[src/rtl/fetch_pkg.sv]
// Shared definitions for the instruction fetch unit: FSM state encoding,
// NOP instruction word, PC step, and the timeout-timer width helper.
package fetch_pkg;

  typedef enum logic [2:0] {
    IDLE  = 3'd0,
    REQ   = 3'd1,
    HOLD  = 3'd2,
    DRAIN = 3'd3,
    ERR   = 3'd4
  } fetch_state_e;

  localparam logic [31:0] NOP_INSTR = 32'h0000_0013;
  localparam logic [31:0] PC_INC    = 32'd4;

  // Bits needed to count from 0 up to and including the timeout value.
  function automatic int timer_width(input int timeout);
    return (timeout < 1) ? 1 : $clog2(timeout + 1);
  endfunction

endpackage

[src/rtl/fetch_prefetch_buf.sv]
// One-entry prefetch buffer holding {pc, instr, valid} for the fetch unit.
// Only built when FETCH_PREFETCH_BUF_EN is defined; the default build has no
// buffer and this file contributes nothing.
`ifdef FETCH_PREFETCH_BUF_EN
module fetch_prefetch_buf
  import fetch_pkg::*;
(
  input  logic        clk,
  input  logic        rst,
  input  logic        load,
  input  logic [31:0] load_pc,
  input  logic [31:0] load_instr,
  input  logic        pop,
  input  logic        flush,
  output logic        buf_valid,
  output logic [31:0] buf_pc,
  output logic [31:0] buf_instr
);

  logic        valid_q, valid_d;
  logic [31:0] pc_q, pc_d;
  logic [31:0] instr_q, instr_d;

  // Flush beats load beats pop; load and pop never coincide in the fetch unit.
  always_comb begin
    valid_d = valid_q;
    pc_d    = pc_q;
    instr_d = instr_q;
    if (flush) begin
      valid_d = 1'b0;
    end else if (load) begin
      valid_d = 1'b1;
      pc_d    = load_pc;
      instr_d = load_instr;
    end else if (pop) begin
      valid_d = 1'b0;
    end
  end

  // Buffer storage with asynchronous active-low reset.
  always_ff @(posedge clk or negedge rst) begin
    if (!rst) begin
      valid_q <= 1'b0;
      pc_q    <= '0;
      instr_q <= NOP_INSTR;
    end else begin
      valid_q <= valid_d;
      pc_q    <= pc_d;
      instr_q <= instr_d;
    end
  end

  assign buf_valid = valid_q;
  assign buf_pc    = pc_q;
  assign buf_instr = instr_q;

endmodule
`endif

[src/rtl/instr_fetch_unit.sv]
// Instruction fetch stage: holds the PC, runs req/ack reads to instruction
// memory and presents {if_pc, if_instr} with if_valid to the IF/ID register.
// Branch redirects flush the output and drain any in-flight request; a request
// left unacknowledged for IMEM_TIMEOUT cycles raises a sticky fetch_err.
// Optional feature macro: FETCH_PREFETCH_BUF_EN (one-entry prefetch buffer,
// requests issued while holding, up to one instruction per cycle).
module instr_fetch_unit
  import fetch_pkg::*;
#(
  parameter logic [31:0] RESET_PC     = 32'h0000_0000,
  parameter int          IMEM_TIMEOUT = 255
) (
  input  logic        clk,
  input  logic        rst,
  output logic        imem_req,
  output logic [31:0] imem_addr,
  input  logic        imem_ack,
  input  logic [31:0] imem_rdata,
  input  logic        stall,
  input  logic        redirect,
  input  logic [31:0] redirect_pc,
  output logic        if_valid,
  output logic [31:0] if_instr,
  output logic [31:0] if_pc,
  output logic        fetch_err
);

  localparam int TMR_W = timer_width(IMEM_TIMEOUT);

  fetch_state_e     state_q, state_d;
  logic [31:0]      pc_q, pc_d;          // address of the next/outstanding request
  logic [31:0]      tgt_q, tgt_d;        // redirect target saved while draining
  logic [TMR_W-1:0] timer_q, timer_d;
  logic [TMR_W-1:0] timer_inc;
  logic             if_valid_q, if_valid_d;
  logic [31:0]      if_instr_q, if_instr_d;
  logic [31:0]      if_pc_q, if_pc_d;
  logic             fetch_err_q, fetch_err_d;
  logic             req_now;
  logic             deliver;
  logic [31:0]      target;

`ifdef FETCH_PREFETCH_BUF_EN
  logic        buf_load, buf_pop, buf_flush;
  logic        buf_valid;
  logic [31:0] buf_pc, buf_instr;

  fetch_prefetch_buf u_pbuf (
    .clk        (clk),
    .rst        (rst),
    .load       (buf_load),
    .load_pc    (pc_q),
    .load_instr (imem_rdata),
    .pop        (buf_pop),
    .flush      (buf_flush),
    .buf_valid  (buf_valid),
    .buf_pc     (buf_pc),
    .buf_instr  (buf_instr)
  );
`endif

  // Next-state, request and output-register logic; redirect and timeout
  // override whatever the per-state logic decided.
  always_comb begin
    state_d     = state_q;
    pc_d        = pc_q;
    tgt_d       = tgt_q;
    timer_d     = timer_q;
    if_valid_d  = if_valid_q;
    if_instr_d  = if_instr_q;
    if_pc_d     = if_pc_q;
    fetch_err_d = fetch_err_q;
    req_now     = 1'b0;
    deliver     = if_valid_q & ~stall;
    target      = redirect_pc & ~32'h0000_0003;
    timer_inc   = timer_q + TMR_W'(1);
`ifdef FETCH_PREFETCH_BUF_EN
    buf_load    = 1'b0;
    buf_pop     = 1'b0;
    buf_flush   = 1'b0;
`endif

    case (state_q)
      IDLE: begin
        state_d = REQ;
      end
      REQ: begin
        req_now = 1'b1;
        if (imem_ack) begin
          if_valid_d = 1'b1;
          if_instr_d = imem_rdata;
          if_pc_d    = pc_q;
          pc_d       = pc_q + PC_INC;
          state_d    = HOLD;
        end
      end
      HOLD: begin
`ifdef FETCH_PREFETCH_BUF_EN
        // Keep fetching ahead whenever the buffer has room.
        req_now = ~buf_valid;
        if (deliver) begin
          if (buf_valid) begin
            if_instr_d = buf_instr;
            if_pc_d    = buf_pc;
            buf_pop    = 1'b1;
          end else if (imem_ack) begin
            if_instr_d = imem_rdata;
            if_pc_d    = pc_q;
            pc_d       = pc_q + PC_INC;
          end else begin
            // Nothing ready to replace the delivered word; keep the
            // outstanding request alive in REQ.
            if_valid_d = 1'b0;
            state_d    = REQ;
          end
        end else if (imem_ack) begin
          buf_load = 1'b1;
          pc_d     = pc_q + PC_INC;
        end
`else
        if (deliver) begin
          if_valid_d = 1'b0;
          state_d    = REQ;
        end
`endif
      end
      DRAIN: begin
        // Same request stays on the bus; its data is thrown away.
        req_now = 1'b1;
        if (imem_ack) begin
          pc_d    = tgt_q;
          state_d = REQ;
        end
      end
      ERR: begin
        if_valid_d  = 1'b0;
        fetch_err_d = 1'b1;
      end
      default: begin
        state_d = IDLE;
      end
    endcase

    // Wait timer runs only while a request sits unacknowledged.
    timer_d = (req_now && !imem_ack) ? timer_inc : '0;

    if (redirect && state_q != ERR) begin
      if_valid_d = 1'b0;
`ifdef FETCH_PREFETCH_BUF_EN
      buf_flush  = 1'b1;
`endif
      if (req_now && !imem_ack) begin
        pc_d    = pc_q;
        tgt_d   = target;
        state_d = DRAIN;
      end else begin
        pc_d    = target;
        state_d = REQ;
        timer_d = '0;
      end
    end

    if (state_q != ERR && req_now && !imem_ack && timer_inc == TMR_W'(IMEM_TIMEOUT)) begin
      state_d     = ERR;
      if_valid_d  = 1'b0;
      fetch_err_d = 1'b1;
      timer_d     = '0;
    end
  end

  // FSM state register.
  always_ff @(posedge clk or negedge rst) begin
    if (!rst) begin
      state_q <= IDLE;
    end else begin
      state_q <= state_d;
    end
  end

  // PC, timer and output registers.
  always_ff @(posedge clk or negedge rst) begin
    if (!rst) begin
      pc_q        <= RESET_PC;
      tgt_q       <= RESET_PC;
      timer_q     <= '0;
      if_valid_q  <= 1'b0;
      if_instr_q  <= NOP_INSTR;
      if_pc_q     <= '0;
      fetch_err_q <= 1'b0;
    end else begin
      pc_q        <= pc_d;
      tgt_q       <= tgt_d;
      timer_q     <= timer_d;
      if_valid_q  <= if_valid_d;
      if_instr_q  <= if_instr_d;
      if_pc_q     <= if_pc_d;
      fetch_err_q <= fetch_err_d;
    end
  end

  assign imem_req  = req_now;
  assign imem_addr = pc_q;
  assign if_valid  = if_valid_q;
  assign if_instr  = if_instr_q;
  assign if_pc     = if_pc_q;
  assign fetch_err = fetch_err_q;

endmodule

[config.mk]
export PLATFORM = ihp-sg13g2
export DESIGN_NAME = instr_fetch_unit
export DESIGN_NICKNAME = d
export VERILOG_FILES = /design/src/rtl/fetch_pkg.sv /design/src/rtl/fetch_prefetch_buf.sv /design/src/rtl/instr_fetch_unit.sv
export SDC_FILE = /design/constraint.sdc
export NUM_CORES = 1
export LEC_CHECK = 0
export BUFFER_PORTS_ARGS = -buffer_cell sg13g2_buf_2
export CORE_ASPECT_RATIO = 0.9
export CORE_MARGIN = 24
export CORE_UTILIZATION = 45
export DETAILED_ROUTE_END_ITERATION = 7
export HOLD_SLACK_MARGIN = 0.03
export PLACE_DENSITY = 0.72
export SKIP_CTS_REPAIR_TIMING = 1
export SYNTH_ARGS = -nofsm -noshare
export SYNTH_HDL_FRONTEND = slang
export SYNTH_HIERARCHICAL = 1
export SYNTH_SLANG_ARGS = --single-unit
[constraint.sdc]
create_clock -name clk -period 1.1 [get_ports clk]
set_input_delay 0.055 -clock clk [delete_from_list [all_inputs] [get_ports clk]]
set_output_delay 0.055 -clock clk [all_outputs]
set_load 0.01 [all_outputs]
# ---- Word-level counts from Yosys, hierarchy flattened
# Index checks and enable logic that the tools add are counted.
dict set report totals {
  ff_bits 139
  in_bits 69
  word_cells 65
}
dict set report classes {
  addsub 2
  eq_ne 13
  mux 24
  bitwise_logic 2
  n_reduce_logical 16
}
# op n
set ops {}
lappend ops {{32-bit two-way mux} 4}
lappend ops {{32-bit one-hot mux with 2 select lines} 1}
lappend ops {{32-bit by 3-bit adder with 32-bit output (second input constant)} 1}
lappend ops {{8-bit two-way mux} 4}
lappend ops {{3-bit two-way mux} 5}
lappend ops {{3-bit one-hot mux with 5 select lines} 1}
lappend ops {{3-bit != test (second input constant)} 4}
lappend ops {{4-bit != test (second input constant)} 3}
lappend ops {{8-bit by 1-bit adder with 8-bit output (second input constant)} 1}
lappend ops {{8-bit equality test (second input constant)} 1}
lappend ops {{4-bit AND reduction} 2}
lappend ops {{1-bit two-way mux} 7}
lappend ops {{3-bit by 2-bit equality test with 1-bit output (second input constant)} 2}
lappend ops {{1-bit logical AND} 5}
lappend ops {{5-bit nonzero test} 1}
lappend ops {{2-bit AND reduction} 2}
lappend ops {{3-bit by 1-bit equality test with 1-bit output (second input constant)} 1}
lappend ops {{3-bit equality test (second input constant)} 1}
lappend ops {{3-bit zero test} 1}
lappend ops {{1-bit one-hot mux with 3 select lines} 1}
lappend ops {{3-bit AND reduction} 1}
lappend ops {{3-bit nonzero test} 1}
lappend ops {{2-bit two-way mux} 1}
lappend ops {{2-bit != test (second input constant)} 1}
lappend ops {{5 further kinds} 5}

# ---- Longest topological paths before layout
# Gate-level depths: netlist of run 1.
dict set report depth {
  ltp_word 8
  ltp_mapped 10
  ltp_nobuf 5
}

# ---- Worst setup path before layout of run 1
# No wires, ideal clock.
dict set report synth_path {
  path_type {reg-to-reg}
  from {reg pc_q[2], in the netlist imem_addr[2]}
  to {reg pc_q[19], in the netlist imem_addr[19]}
  setup_time_ps 134
  t_arrival_ps 1115
  required_time_ps 966
  slack_ps -150
  path_stages_with_launch 9
  period_less_slack_ps 1250
  cell_sequence {dfrbpq_1 > buf_8 > and4_1 > buf_2 > nand4_1 > buf_4 > or3_1 > a221oi_1 > a221oi_1}
}
dict set report synth_between {
  elab_chain_cells 4
}
# element line_no
set synth_rtl {}
lappend synth_rtl {{start, declared} instr_fetch_unit.sv:31} ;# logic [31:0] pc_q, pc_d;
lappend synth_rtl {{start signal, assigned} instr_fetch_unit.sv:191} ;# pc_q <= pc_d;
lappend synth_rtl {{32-bit by 3-bit adder with 32-bit output} instr_fetch_unit.sv:93} ;# pc_d = pc_q + PC_INC;
lappend synth_rtl {{32-bit two-way mux} instr_fetch_unit.sv:89} ;# if (imem_ack) begin
lappend synth_rtl {{32-bit one-hot mux with 2 select lines} instr_fetch_unit.sv:83} ;# case (state_q)
lappend synth_rtl {{32-bit two-way mux} instr_fetch_unit.sv:147} ;# if (redirect && state_q != ERR) begin
# No other way between the ends. The select of a mux whose other input is x is not followed.
# A chain may end at the register's enable or synchronous reset.

# ---- Worst setup path after layout of run 1
dict set report layout_path {
  from {reg state_q[0]}
  to {reg pc_q[26], in the netlist imem_addr[26]}
}
dict set report layout_between {
  elab_chain_cells 6
  word_cells_on_any_way 14
}
# element line_no
set layout_rtl {}
lappend layout_rtl {{start, declared} instr_fetch_unit.sv:30} ;# fetch_state_e state_q, state_d;
lappend layout_rtl {{start signal, assigned} instr_fetch_unit.sv:176} ;# state_q <= state_d;
lappend layout_rtl {{3-bit by 2-bit equality test with 1-bit output or 3-bit by 1-bit equality test with 1-bit output (tied branches)} instr_fetch_unit.sv:83}
lappend layout_rtl {{2-bit OR reduction (no source line)} -}
lappend layout_rtl {{1-bit two-way mux} instr_fetch_unit.sv:83}
lappend layout_rtl {{1-bit logical AND} instr_fetch_unit.sv:152} ;# if (req_now && !imem_ack) begin
lappend layout_rtl {{2-bit != test (no source line)} -}
lappend layout_rtl {{4-bit AND reduction (no source line)} -}
# Parallel ways exist; a longest one is shown, timed or not.

==> results.md, run 1 <==
- Grt ovf: 0
- Initial Util: 0.4631
- Leak: 711.1 nW
- Die width: 220.8 um
- Area of the multi-input gates: 0.004872 mm^2
- Fin crit share: 1.157
- Slew headroom: 0.8906
- Die area: 0.04495 mm^2
- H-tree levels: 5
- Post-synthesis compound-gate area fraction: 0.08936
- Tapcells: 0
- Failing checks: max-fanout violations, negative setup slack
- Worst-margin pin slew: 0.2744 ns
- Status: finished, violations left
- Mapped Cells: 622
- Arr. time, crit path: 1.50 ns
- Yosys warning total: 3
- Largest net degree at the start of global routing: 17
- Critical-path cell list: nor2b_2, buf_2, a22oi_1, buf_8, nand2_2, buf_4, a221oi_1, o21ai_1
- TritonRoute pass-1 iters: 4
- Worst skew pair latency: 0.37 ns
- R2R Setup Slk: -0.17 ns
- Worst path slowest cell: dfrbpq_1
- DRC viols: 0
- Detail Route Antenna Nets: 0
- WL per Instance: 31.37 um
- Placer Congestion: 0.5661
- Flop pwr share: 0.473
- R2r endpoint: imem_addr[26]$_DFFE_PN0P_
- Largest area contributor in the netlist: dfrbpq_1
- Crit-path max FO: 6
- Row count: 40
- Sw Pwr: 3.918 mW
- Synth top area cells: dfrbpq_1, mux2_1, o21ai_1, nand2_1, nand3_1
- Reg2reg start: state_q[0]$_DFFE_PN0P_
- P&R area growth vs syn: 46.16%
- Via density: 6.061
- Most frequent cell after synthesis: dfrbpq_1
- Startpoint types: flip-flop
- Metal2 wire length: 17190 um
- Share of the synthesized area in the top cell type: 0.5467
- Internal power: 14.21 mW
- Endpoints failing setup: 92
- Max IR drop VDD: 9.218 mV
- Netlist cell types: 33
- Post-synthesis sequential area ratio: 0.5467
- Die Y: 203.6 um
- Routed length on Metal4: 1200 um
- Syn_area_per_cell: 19.45 um^2
- WL final: 32250 um
- Clock Power Share: 0.342
- DR iter-0 viols: 382
- Tmin final: 1.273 ns
- Main combinational cell family by area after synthesis: simple AND/OR/NAND/NOR gates
- Fmax: 785.8 MHz
- TritonCTS Sinks: 135
- Highest Signal Layer: Metal5
- Metal3 WL: 13840 um
- First-pass GRT wire length: 45230 um
- Gate power share: 0.185
- Pwr Total: 18.13 mW
- Post-synthesis mux area share: 0.1215
- Synthesized area: 0.01210 mm^2
- Max Cap Viol: 0
- Vias in the first global route: 6133
- Crit-path max cell delay: 0.18 ns
- Final worst setup slack: -0.1726 ns
- Ys flop type: dfrbpq_1
- Worst path required time: 1.33 ns
- Antenna cells: 0
- Switching portion of total power: 0.2161
- CTS max path bufs: 3
- Number of max-slew violations in the final report: 0
- Post-synthesis xor/xnor area fraction: 0.02760
- Hold Slack: 0.06612 ns
- Final #Nets: 1090
- Hold Vio Cnt, Final: 0
- Placed cells: 888
- Clk slew on worst S/H paths: 0.03 ns
- WS Path Type: flip-flop to flip-flop
- Nature of the critical path endpoint: flip-flop
- Cts bufs inserted: 49
- PortBufs: 161
- Setup Skew: 0.01056 ns
- Root Buffer: buf_8
- Initial antenna violation count: 0
- I/O Pins: 168
- Post-route non-filler standard cell count: 1028
- Fillcell total: 1115
- Vias: 6231
- RSZ-0062 raised after global routing: yes
- Worst reg2reg path depth: 8
- Sequential Area: 0.006630 mm^2
- All-Layer GR Usage: 0.08894
- Pins over their fanout limit: 1
- Placeable Area: 0.02613 mm^2
- Simple-Gate Fraction of Synth Area: 0.1555
- HPWL Detailed: 24050 um
- FF+latch count, synth: 135
- Fraction of layout cells with a size suffix above 1: 0.3142
- PD cells: 1025 mW/mm^2
- CTS tree: done
- Worst min path class: input pin to asynchronous set/reset pin
- Most instantiated cells after synthesis: dfrbpq_1, mux2_1, o21ai_1
==> state kept, by name, summed over array words and instances (netlist names) <==
signal     count
if_pc         30
tgt_q         30
if_instr      32
fetch_err      1
imem_addr     30
if_valid       1
timer_q        8
state_q        3
==> routing by layer <==
layer	track usage	vias to the layer above
Metal4	0.001070	4
Metal2	0.2196	2923
Metal5	0	-
Metal1	-	3122
Metal3	0.1426	182
==> through the flow <==
stage | util | setup slack, ns | instance area (um^2) | setup TNS, ns
floorplan | - | -0.08216 | 12370 | -1.967
global placement | 0.5618 | -0.06783 | 14680 | -2.904
detailed placement | 0.5618 | -0.1688 | 14680 | -6.685
CTS | 0.6214 | -0.1673 | 16240 | -7.021
global route | 0.6768 | -0.2156 | 17680 | -12.87
finish | 0.6768 | -0.1726 | 17680 | -5.653
==> power by group through the flow <==
stage	registers [mW]	logic (mW)	clock network [mW]
after floorplan	8.76	1.32	0
after detailed placement	8.60	3.09	0
final	8.57	3.36	6.20
after CTS	8.56	3.13	6.19
after global placement	8.54	3.03	0
after global routing	8.66	3.65	6.46
==> placed cells by master (no fill, tap or decap), types with 6 or more instances in the layout <==
master         instances
nand4_1               15
nand2_1               42
o21ai_1               52
buf_16                18
dfrbpq_1             126
buf_2                194
inv_1                 29
dfrbpq_2               9
nor2b_1                7
xor2_1                11
buf_8                 57
a21o_1                14
mux2_1                81
a21oi_1               13
nor4_2                 6
nor3_1                 6
a22oi_1                8
buf_4                 22
and4_1                15
and2_1                16
nand3_1               34
nor2_1                21
dlygate4sd3_1         63
xnor2_1               12
buf_1                100
a221oi_1              15
==> critical path, delay by kind of cell (launching register included) <==
kind | cells | cell delay, ns
compound gates | 3 | 0.39
buf+inv | 3 | 0.35
flops | 1 | 0.18
simple gates | 2 | 0.22
==> logic make-up (layout without fill, tap and decap cells) <==
group	after synthesis	count (layout)
and+or+nand+nor	199	199
DFF	135	135
AOI/OAI and AO/OA	103	103
muxes	81	81
buffers and inverters	80	483
xor gates and xnor gates	23	23
other	1	4
==> worst max-delay path by stage <==
stage | end | slack [ns] | depth (start not counted) | start
floorplan | imem_addr[19]$_DFFE_PN0P_ | -0.08 | 8 | imem_addr[2]$_DFFE_PN0P_
global route | imem_addr[26]$_DFFE_PN0P_ | -0.22 | 8 | state_q[0]$_DFFE_PN0P_
detailed placement | imem_addr[9]$_DFFE_PN0P_ | -0.17 | 9 | state_q[0]$_DFFE_PN0P_
global placement | imem_addr[19]$_DFFE_PN0P_ | -0.07 | 6 | imem_addr[5]$_DFFE_PN0P_
CTS | imem_addr[9]$_DFFE_PN0P_ | -0.17 | 9 | state_q[0]$_DFFE_PN0P_
finish | imem_addr[26]$_DFFE_PN0P_ | -0.17 | 8 | state_q[0]$_DFFE_PN0P_
==> final cells by class <==
| class | instances | area share |
|---|---|---|
| inverter | 22 | 0.006772 |
| clock inverter | 7 | 0.002155 |
| clock buffer | 51 | 0.08588 |
| tie | 4 | 0.001642 |
| multi-input combinational | 406 | 0.2755 |
| timing repair buffer | 403 | 0.2531 |
| sequential | 135 | 0.3749 |
Note: power is estimated with default switching activity, not from simulation.
==> inputs of run 2 (changes only) <==
CORE_MARGIN = not set   (was 24)
==> run 2 against run 1 <==
  * The run still ends with max-fanout violations, negative setup slack unresolved
  * Maximum frequency increased by 2.4%
  * Clock skew increased by 0.0026 ns
  * Critical endpoint is now imem_addr[29]$_DFFE_PN0P_
  * Sequential power about the same
  * Register-to-register slack improved by 0.03 ns
  * Global-route usage increased by 0.98 points
  * First-iteration DRC count increased by 28%
  * Routed wire length increased by 1.5%
  * Design area increased by 2.5%
  * Via count increased by 3.8%
==> results.md, run 2 (synthesis gave the netlist of run 1 again) <==
- Status: finished, violations left
- Failing checks: max-fanout violations, negative setup slack
- Worst reg2reg path depth: 7 (-1)
- Final #Nets: 1110 (+1.8%)
- Final worst setup slack: -0.1425 ns (+0.03010 ns)
- Most frequent cells in the layout: buf_2, dfrbpq_1, buf_1
- Detail Route Antenna Nets: 0 (unchanged)
- Nature of the critical path endpoint: flip-flop
- Die Y: 190.6 um (-6.4%)
- Dpl cell area: 0.01479 mm^2 (+0.75%)
- Commonest non-fill, non-tap cell in the layout: buf_2
- Arr. time, crit path: 1.49 ns (about the same)
- Via density: 6.169 (+1.8%)
- RSZ-0062 raised after global routing: yes
- WS Path Type: flip-flop to flip-flop
- Pwr Total: 18.28 mW (+0.80%)
- Hold-critical path endpoint: state_q[1]$_DFFE_PN0P_
- P&R area growth vs syn: 49.75%
- Fillcell total: 1082 (-3.0%)
- Endpoints failing setup: 62 (-33%)
- Util after Layout: 0.6953 (+0.01853)
- Worst-margin pin slew: 0.2645 ns (-0.009967 ns)
- Worst slack, placed: -0.1728 ns (-0.003956 ns)
- First-pass GRT wire length: 44790 um (-0.97%)
- Worst path slowest cell: and4_2
- Initial Util: 0.4643 (+0.001290)
- Placer Congestion: 0.5491 (-3.0%)
- Leak: 689.5 nW (-3.0%)
- Max IR drop VDD: 22.15 mV (+140%)
- PD cells: 1009 mW/mm^2 (-1.6%)
- Hold Slack: 0.03505 ns (-0.03106 ns)
- Die width: 207.8 um (-5.9%)
- Cts bufs inserted: 49 (unchanged)
- Startpoint types: flip-flop
- Hold path depth: 4
- CTS tree: done
- Largest net degree at the start of global routing: 17 (unchanged)
- DRC viols: 0 (unchanged)
- Worst min path class: input pin to flip-flop
- I/O Pins: 168 (unchanged)
- Fmax: 804.8 MHz (+2.4%)
- H-tree levels: 5 (unchanged)
- Setup Skew: 0.01318 ns (+0.002615 ns)
- Max reg flops: 32 (unchanged)
- Grt ovf: 0 (unchanged)
- All-Layer GR Usage: 0.09876 (+0.009819)
- HPWL Detailed: 22970 um (-4.5%)
- HP Start: imem_ack
- Crit-path max cell delay: 0.22 ns (+0.04 ns)
- R2R Setup Slk: -0.14 ns (+0.03 ns)
- WL per Instance: 31.22 um (-0.48%)
- Tmin final: 1.242 ns (-0.03010 ns)
- TritonRoute pass-1 iters: 5 (+1)
- WP buf/inv: 2 (-1)
- Metal3 WL: 13840 um (unchanged)
- DR iter-0 viols: 489 (+28%)
- Clk slew on worst S/H paths: 0.03 ns (about the same)
- Root Buffer: buf_8
- Vias: 6465 (+3.8%)
- Fraction of layout cells with a size suffix above 1: 0.3216 (+0.007363)
- Worst skew pair latency: 0.37 ns (about the same)
- Placeable Area: 0.02605 mm^2 (-0.28%)
- Metal2 wire length: 17280 um (+0.53%)
- Routed length on Metal4: 1567 um (+31%)
- Reg2reg start: imem_addr[5]$_DFFE_PN0P_
- CTS max path bufs: 3 (unchanged)
- Vias in the first global route: 6242 (+1.8%)
- Crit-path max FO: 4 (-2)
- Die area: 0.03960 mm^2 (-12%)
- WL final: 32720 um (+1.5%)
- Antenna cells: 0 (unchanged)
- Pins over their fanout limit: 1 (unchanged)
- Critical-path cell list: and4_2, buf_2, buf_8, nand4_1, nor4_2, mux2_1, nand3_1
- Hold Vio Cnt, Final: 0 (unchanged)
- Slew headroom: 0.8945 (+0.003975)
- TritonCTS Sinks: 135 (unchanged)
- Crit-path leading delay family: simple AND/OR/NAND/NOR gates
- Initial antenna violation count: 0 (unchanged)
- Tapcells: 0 (unchanged)
- Fin crit share: 1.130 (-0.02737)
- Row count: 40 (unchanged)
- PortBufs: 161 (unchanged)
- Worst setup path start: imem_addr[5]$_DFFE_PN0P_
- R2r endpoint: imem_addr[29]$_DFFE_PN0P_
- Final instance area: 0.01812 mm^2 (+2.5%)
- Worst path required time: 1.34 ns (about the same)
- Number of max-slew violations in the final report: 0 (unchanged)
- Max Cap Viol: 0 (unchanged)
run 2: layout make-up:
| cell class | instances | area (um^2) | share of cell area |
|---|---|---|---|
| Timing Repair Buffer | 423 | 4832 | 0.2667 |
| Clock inverter | 7 | 38.10 | 0.002103 |
| Sequential cell | 135 | 6633 | 0.3661 |
| Multi-Input combinational cell | 406 | 4932 | 0.2722 |
| Clock buffer | 51 | 1519 | 0.08383 |
| Tie cell | 4 | 29.03 | 0.001602 |
| Inverter | 22 | 134.3 | 0.007411 |
run 2: worst register-to-register path, stage by stage (launching register included):
cell      delay [ns]
dfrbpq_2        0.19
and4_2          0.22
buf_2           0.10
buf_8           0.08
nand4_1         0.15
nor4_2          0.14
mux2_1          0.20
nand3_1         0.04
run 2: metrics by stage:
step                TNS (ns)  std cells
floorplan             -1.967        625
global placement      -9.527        900
detailed placement    -11.92        900
CTS                   -13.77        958
global route          -6.707       1048
finish                -3.383       1048
run 2: worst max-delay path by stage:
| stage | end | slack, ns | depth (start not counted) |
|---|---|---|---|
| after floorplan | imem_addr[19]$_DFFE_PN0P_ | -0.08 | 8 |
| after global placement | if_instr[30]$_DFFE_PN0P_ | -0.16 | 6 |
| after detailed placement | if_instr[14]$_DFFE_PN0P_ | -0.17 | 6 |
| after CTS | if_instr[14]$_DFFE_PN0P_ | -0.19 | 6 |
| after global routing | imem_addr[25]$_DFFE_PN0P_ | -0.22 | 7 |
| final | imem_addr[29]$_DFFE_PN0P_ | -0.14 | 7 |
run 2: where the power goes:
| group | internal, mW | switching (mW) |
|---|---|---|
| Clock | 4.34 | 1.88 |
| Combinational | 1.82 | 1.64 |
| Sequential | 8.14 | 0.448 |
| Total | 14.3 | 3.97 |
run 2: per-layer routing:
metal / up-vias / GRT usage / share of wire
Metal4: 5 / 0.002764 / 0.048
Metal3: 255 / 0.1589 / 0.42
Metal5: - / 0 / 0.00073
Metal1: 3160 / - / -
Metal2: 3045 / 0.2413 / 0.53
==> inputs of run 3 (changes only) <==
RECOVER_POWER = 50   (was not set)
==> run 3 against run 2 <==
  * The flow still finishes with violations (max-fanout violations, negative setup slack)
  * Flip-flop and latch count is the same
  * Design area shrank 0.36%
  * Clock skew about the same
  * Utilization down 0.25 points
  * Non-clock buffer count stayed put
  * Register-to-register slack about the same
  * Sequential power hardly changed
  * Clock power is essentially flat
  * Final cell count unchanged
  * Critical path type unchanged
  * Critical endpoint is now imem_addr[26]$_DFFE_PN0P_
  * Largest cell class unchanged
==> results.md, run 3 (synthesis gave the netlist of run 1 again) <==
- Status: finished, violations left
- Failing checks: max-fanout violations, negative setup slack
- Vias: 6429 (-0.56%)
- First-pass GRT wire length: 44790 um (unchanged)
- WL final: 32710 um (about the same)
- Die width: 207.8 um (unchanged)
- Worst min path class: input pin to flip-flop
- Reg2reg start: imem_addr[7]$_DFFE_PN0P_
- TritonCTS Sinks: 135 (unchanged)
- Crit-path max FO: 7 (+3)
- Critical-path cell list: nand3_1, or2_2, buf_4, nor4_1, xnor2_1, o21ai_1
- R2R Setup Slk: -0.15 ns (about the same)
- Worst reg2reg path depth: 6 (-1)
- Pins over their fanout limit: 1 (unchanged)
- Startpoint types: flip-flop
- Worst path slowest cell: nor4_1
- P&R area growth vs syn: 49.21%
- Hold Slack: 0.03622 ns (+0.001163 ns)
- R2r endpoint: imem_addr[26]$_DFFE_PN0P_
- Switching portion of total power: 0.2177 (+0.0003625)
- Most frequent cells in the layout: buf_2, buf_1, dfrbpq_1
- HPWL Detailed: 22970 um (unchanged)
- Internal power: 14.26 mW (-0.30%)
- Fraction of layout cells with a size suffix above 1: 0.2977 (-0.02385)
- Flop pwr share: 0.471 (about the same)
- Largest net degree at the start of global routing: 17 (unchanged)
- Max reg flops: 32 (unchanged)
- Nature of the critical path endpoint: flip-flop
- WL per Instance: 31.21 um (about the same)
- Hold Vio Cnt, Final: 0 (unchanged)
- Commonest non-fill, non-tap cell in the layout: buf_2
- Max IR drop VDD: 22.16 mV (about the same)
- Final worst setup slack: -0.1482 ns (-0.005706 ns)
- Slew headroom: 0.8897 (-0.004852)
- Final #Nets: 1110 (unchanged)
- Vias in the first global route: 6242 (unchanged)
- Worst slack, placed: -0.1728 ns (unchanged)
- Hold-critical path endpoint: state_q[1]$_DFFE_PN0P_
- Clk slew on worst S/H paths: 0.03 ns (about the same)
- Worst path required time: 1.34 ns (about the same)
- Hold path depth: 4 (unchanged)
- Sw Pwr: 3.968 mW (about the same)
- CTS max path bufs: 3 (unchanged)
- WS Path Type: flip-flop to flip-flop
- I/O Pins: 168 (unchanged)
- Tapcells: 0 (unchanged)
- Row count: 40 (unchanged)
- H-tree levels: 5 (unchanged)
- Worst skew pair latency: 0.37 ns (about the same)
- Tmin final: 1.248 ns (+0.005706 ns)
- Antenna cells: 0 (unchanged)
- PD cells: 1010 mW/mm^2 (+0.11%)
- Fmax: 801.2 MHz (-0.46%)
- All-Layer GR Usage: 0.09876 (unchanged)
- RSZ-0062 raised after global routing: yes
- Fin crit share: 1.135 (+0.005187)
- Crit-path max cell delay: 0.26 ns (+0.04 ns)
- Setup Skew: 0.01348 ns (+0.0003060 ns)
- Number of max-slew violations in the final report: 0 (unchanged)
- Pwr Total: 18.23 mW (-0.26%)
- HP Start: imem_ack
- Arr. time, crit path: 1.49 ns (about the same)
- Grt ovf: 0 (unchanged)
- Placer Congestion: 0.5491 (unchanged)
- Clock Power Share: 0.342 (about the same)
- PortBufs: 161 (unchanged)
- Die Y: 190.6 um (unchanged)
- Placeable Area: 0.02605 mm^2 (unchanged)
- Root Buffer: buf_8
- Detail Route Antenna Nets: 0 (unchanged)
- Endpoints failing setup: 63 (+1.6%)
- Cts bufs inserted: 49 (unchanged)
- Max Cap Viol: 0 (unchanged)
- Initial antenna violation count: 0 (unchanged)
- Via density: 6.135 (-0.56%)
- Gate power share: 0.187 (-0.003)
- TritonRoute pass-1 iters: 5 (unchanged)
- Die area: 0.03960 mm^2 (unchanged)
- Worst-margin pin slew: 0.2766 ns (+0.01217 ns)
- DR iter-0 viols: 510 (+4.3%)
- TNS Setup: -3.338 ns (+0.04515 ns)
- CTS tree: done
- Leak: 689.4 nW (about the same)
- DRC viols: 0 (unchanged)
- Initial Util: 0.4643 (unchanged)
[run 3: through the flow]
stage / std cells / cell area (um^2) / utilization
3_3_place_gp: 900 / 14790 / 0.5676
5_1_grt: 1048 / 18050 / 0.6928
2_1_floorplan: 625 / 12370 / -
4_1_cts: 958 / 16350 / 0.6274
3_5_place_dp: 900 / 14790 / 0.5676
6_report: 1048 / 18050 / 0.6928
[run 3: final cells by class]
| type | count | area [um^2] |
|---|---|---|
| fill | 1100 | 8003 |
| clock inverter | 7 | 38.10 |
| timing repair buffer | 423 | 4766 |
| clock buffer | 51 | 1519 |
| multi-input combinational | 406 | 4932 |
| tie | 4 | 29.03 |
| sequential | 135 | 6633 |
| inverter | 22 | 134.3 |
[run 3: power groups by stage]
| stage | logic, mW | clock network, mW | registers, mW |
|---|---|---|---|
| after floorplan | 1.32 | 0 | 8.76 |
| after global placement | 3.01 | 0 | 8.55 |
| after detailed placement | 3.07 | 0 | 8.60 |
| after CTS | 3.09 | 6.20 | 8.56 |
| after global routing | 3.70 | 6.50 | 8.67 |
| final | 3.42 | 6.23 | 8.58 |
[run 3: layer usage]
| layer | part of all wire | routed length (um) | up-vias | track usage |
|---|---|---|---|---|
| Metal3 | 0.42 | 13810 | 232 | 0.1589 |
| Metal1 | - | - | 3163 | - |
| Metal5 | 0.0023 | 76 | - | 0 |
| Metal4 | 0.046 | 1505 | 10 | 0.002764 |
| Metal2 | 0.53 | 17320 | 3024 | 0.2413 |
[run 3: worst max path at each step]
stage / start / end / slack, ns
after floorplan: imem_addr[2]$_DFFE_PN0P_ / imem_addr[19]$_DFFE_PN0P_ / -0.08
after global placement: state_q[0]$_DFFE_PN0P_ / if_instr[30]$_DFFE_PN0P_ / -0.16
after detailed placement: state_q[0]$_DFFE_PN0P_ / if_instr[14]$_DFFE_PN0P_ / -0.17
after CTS: state_q[0]$_DFFE_PN0P_ / if_instr[14]$_DFFE_PN0P_ / -0.19
after global routing: imem_addr[5]$_DFFE_PN0P_ / imem_addr[25]$_DFFE_PN0P_ / -0.22
final: imem_addr[7]$_DFFE_PN0P_ / imem_addr[26]$_DFFE_PN0P_ / -0.15
[run 3: worst max-delay path: cells and delay by family (launching register included)]
kind	cells	cell delay (ns)
buffers and inverters	1	0.12
flip-flops	1	0.18
AND/OR/NAND/NOR	3	0.58
AO/OA/AOI/OAI	1	0.07
XOR/XNOR	1	0.16
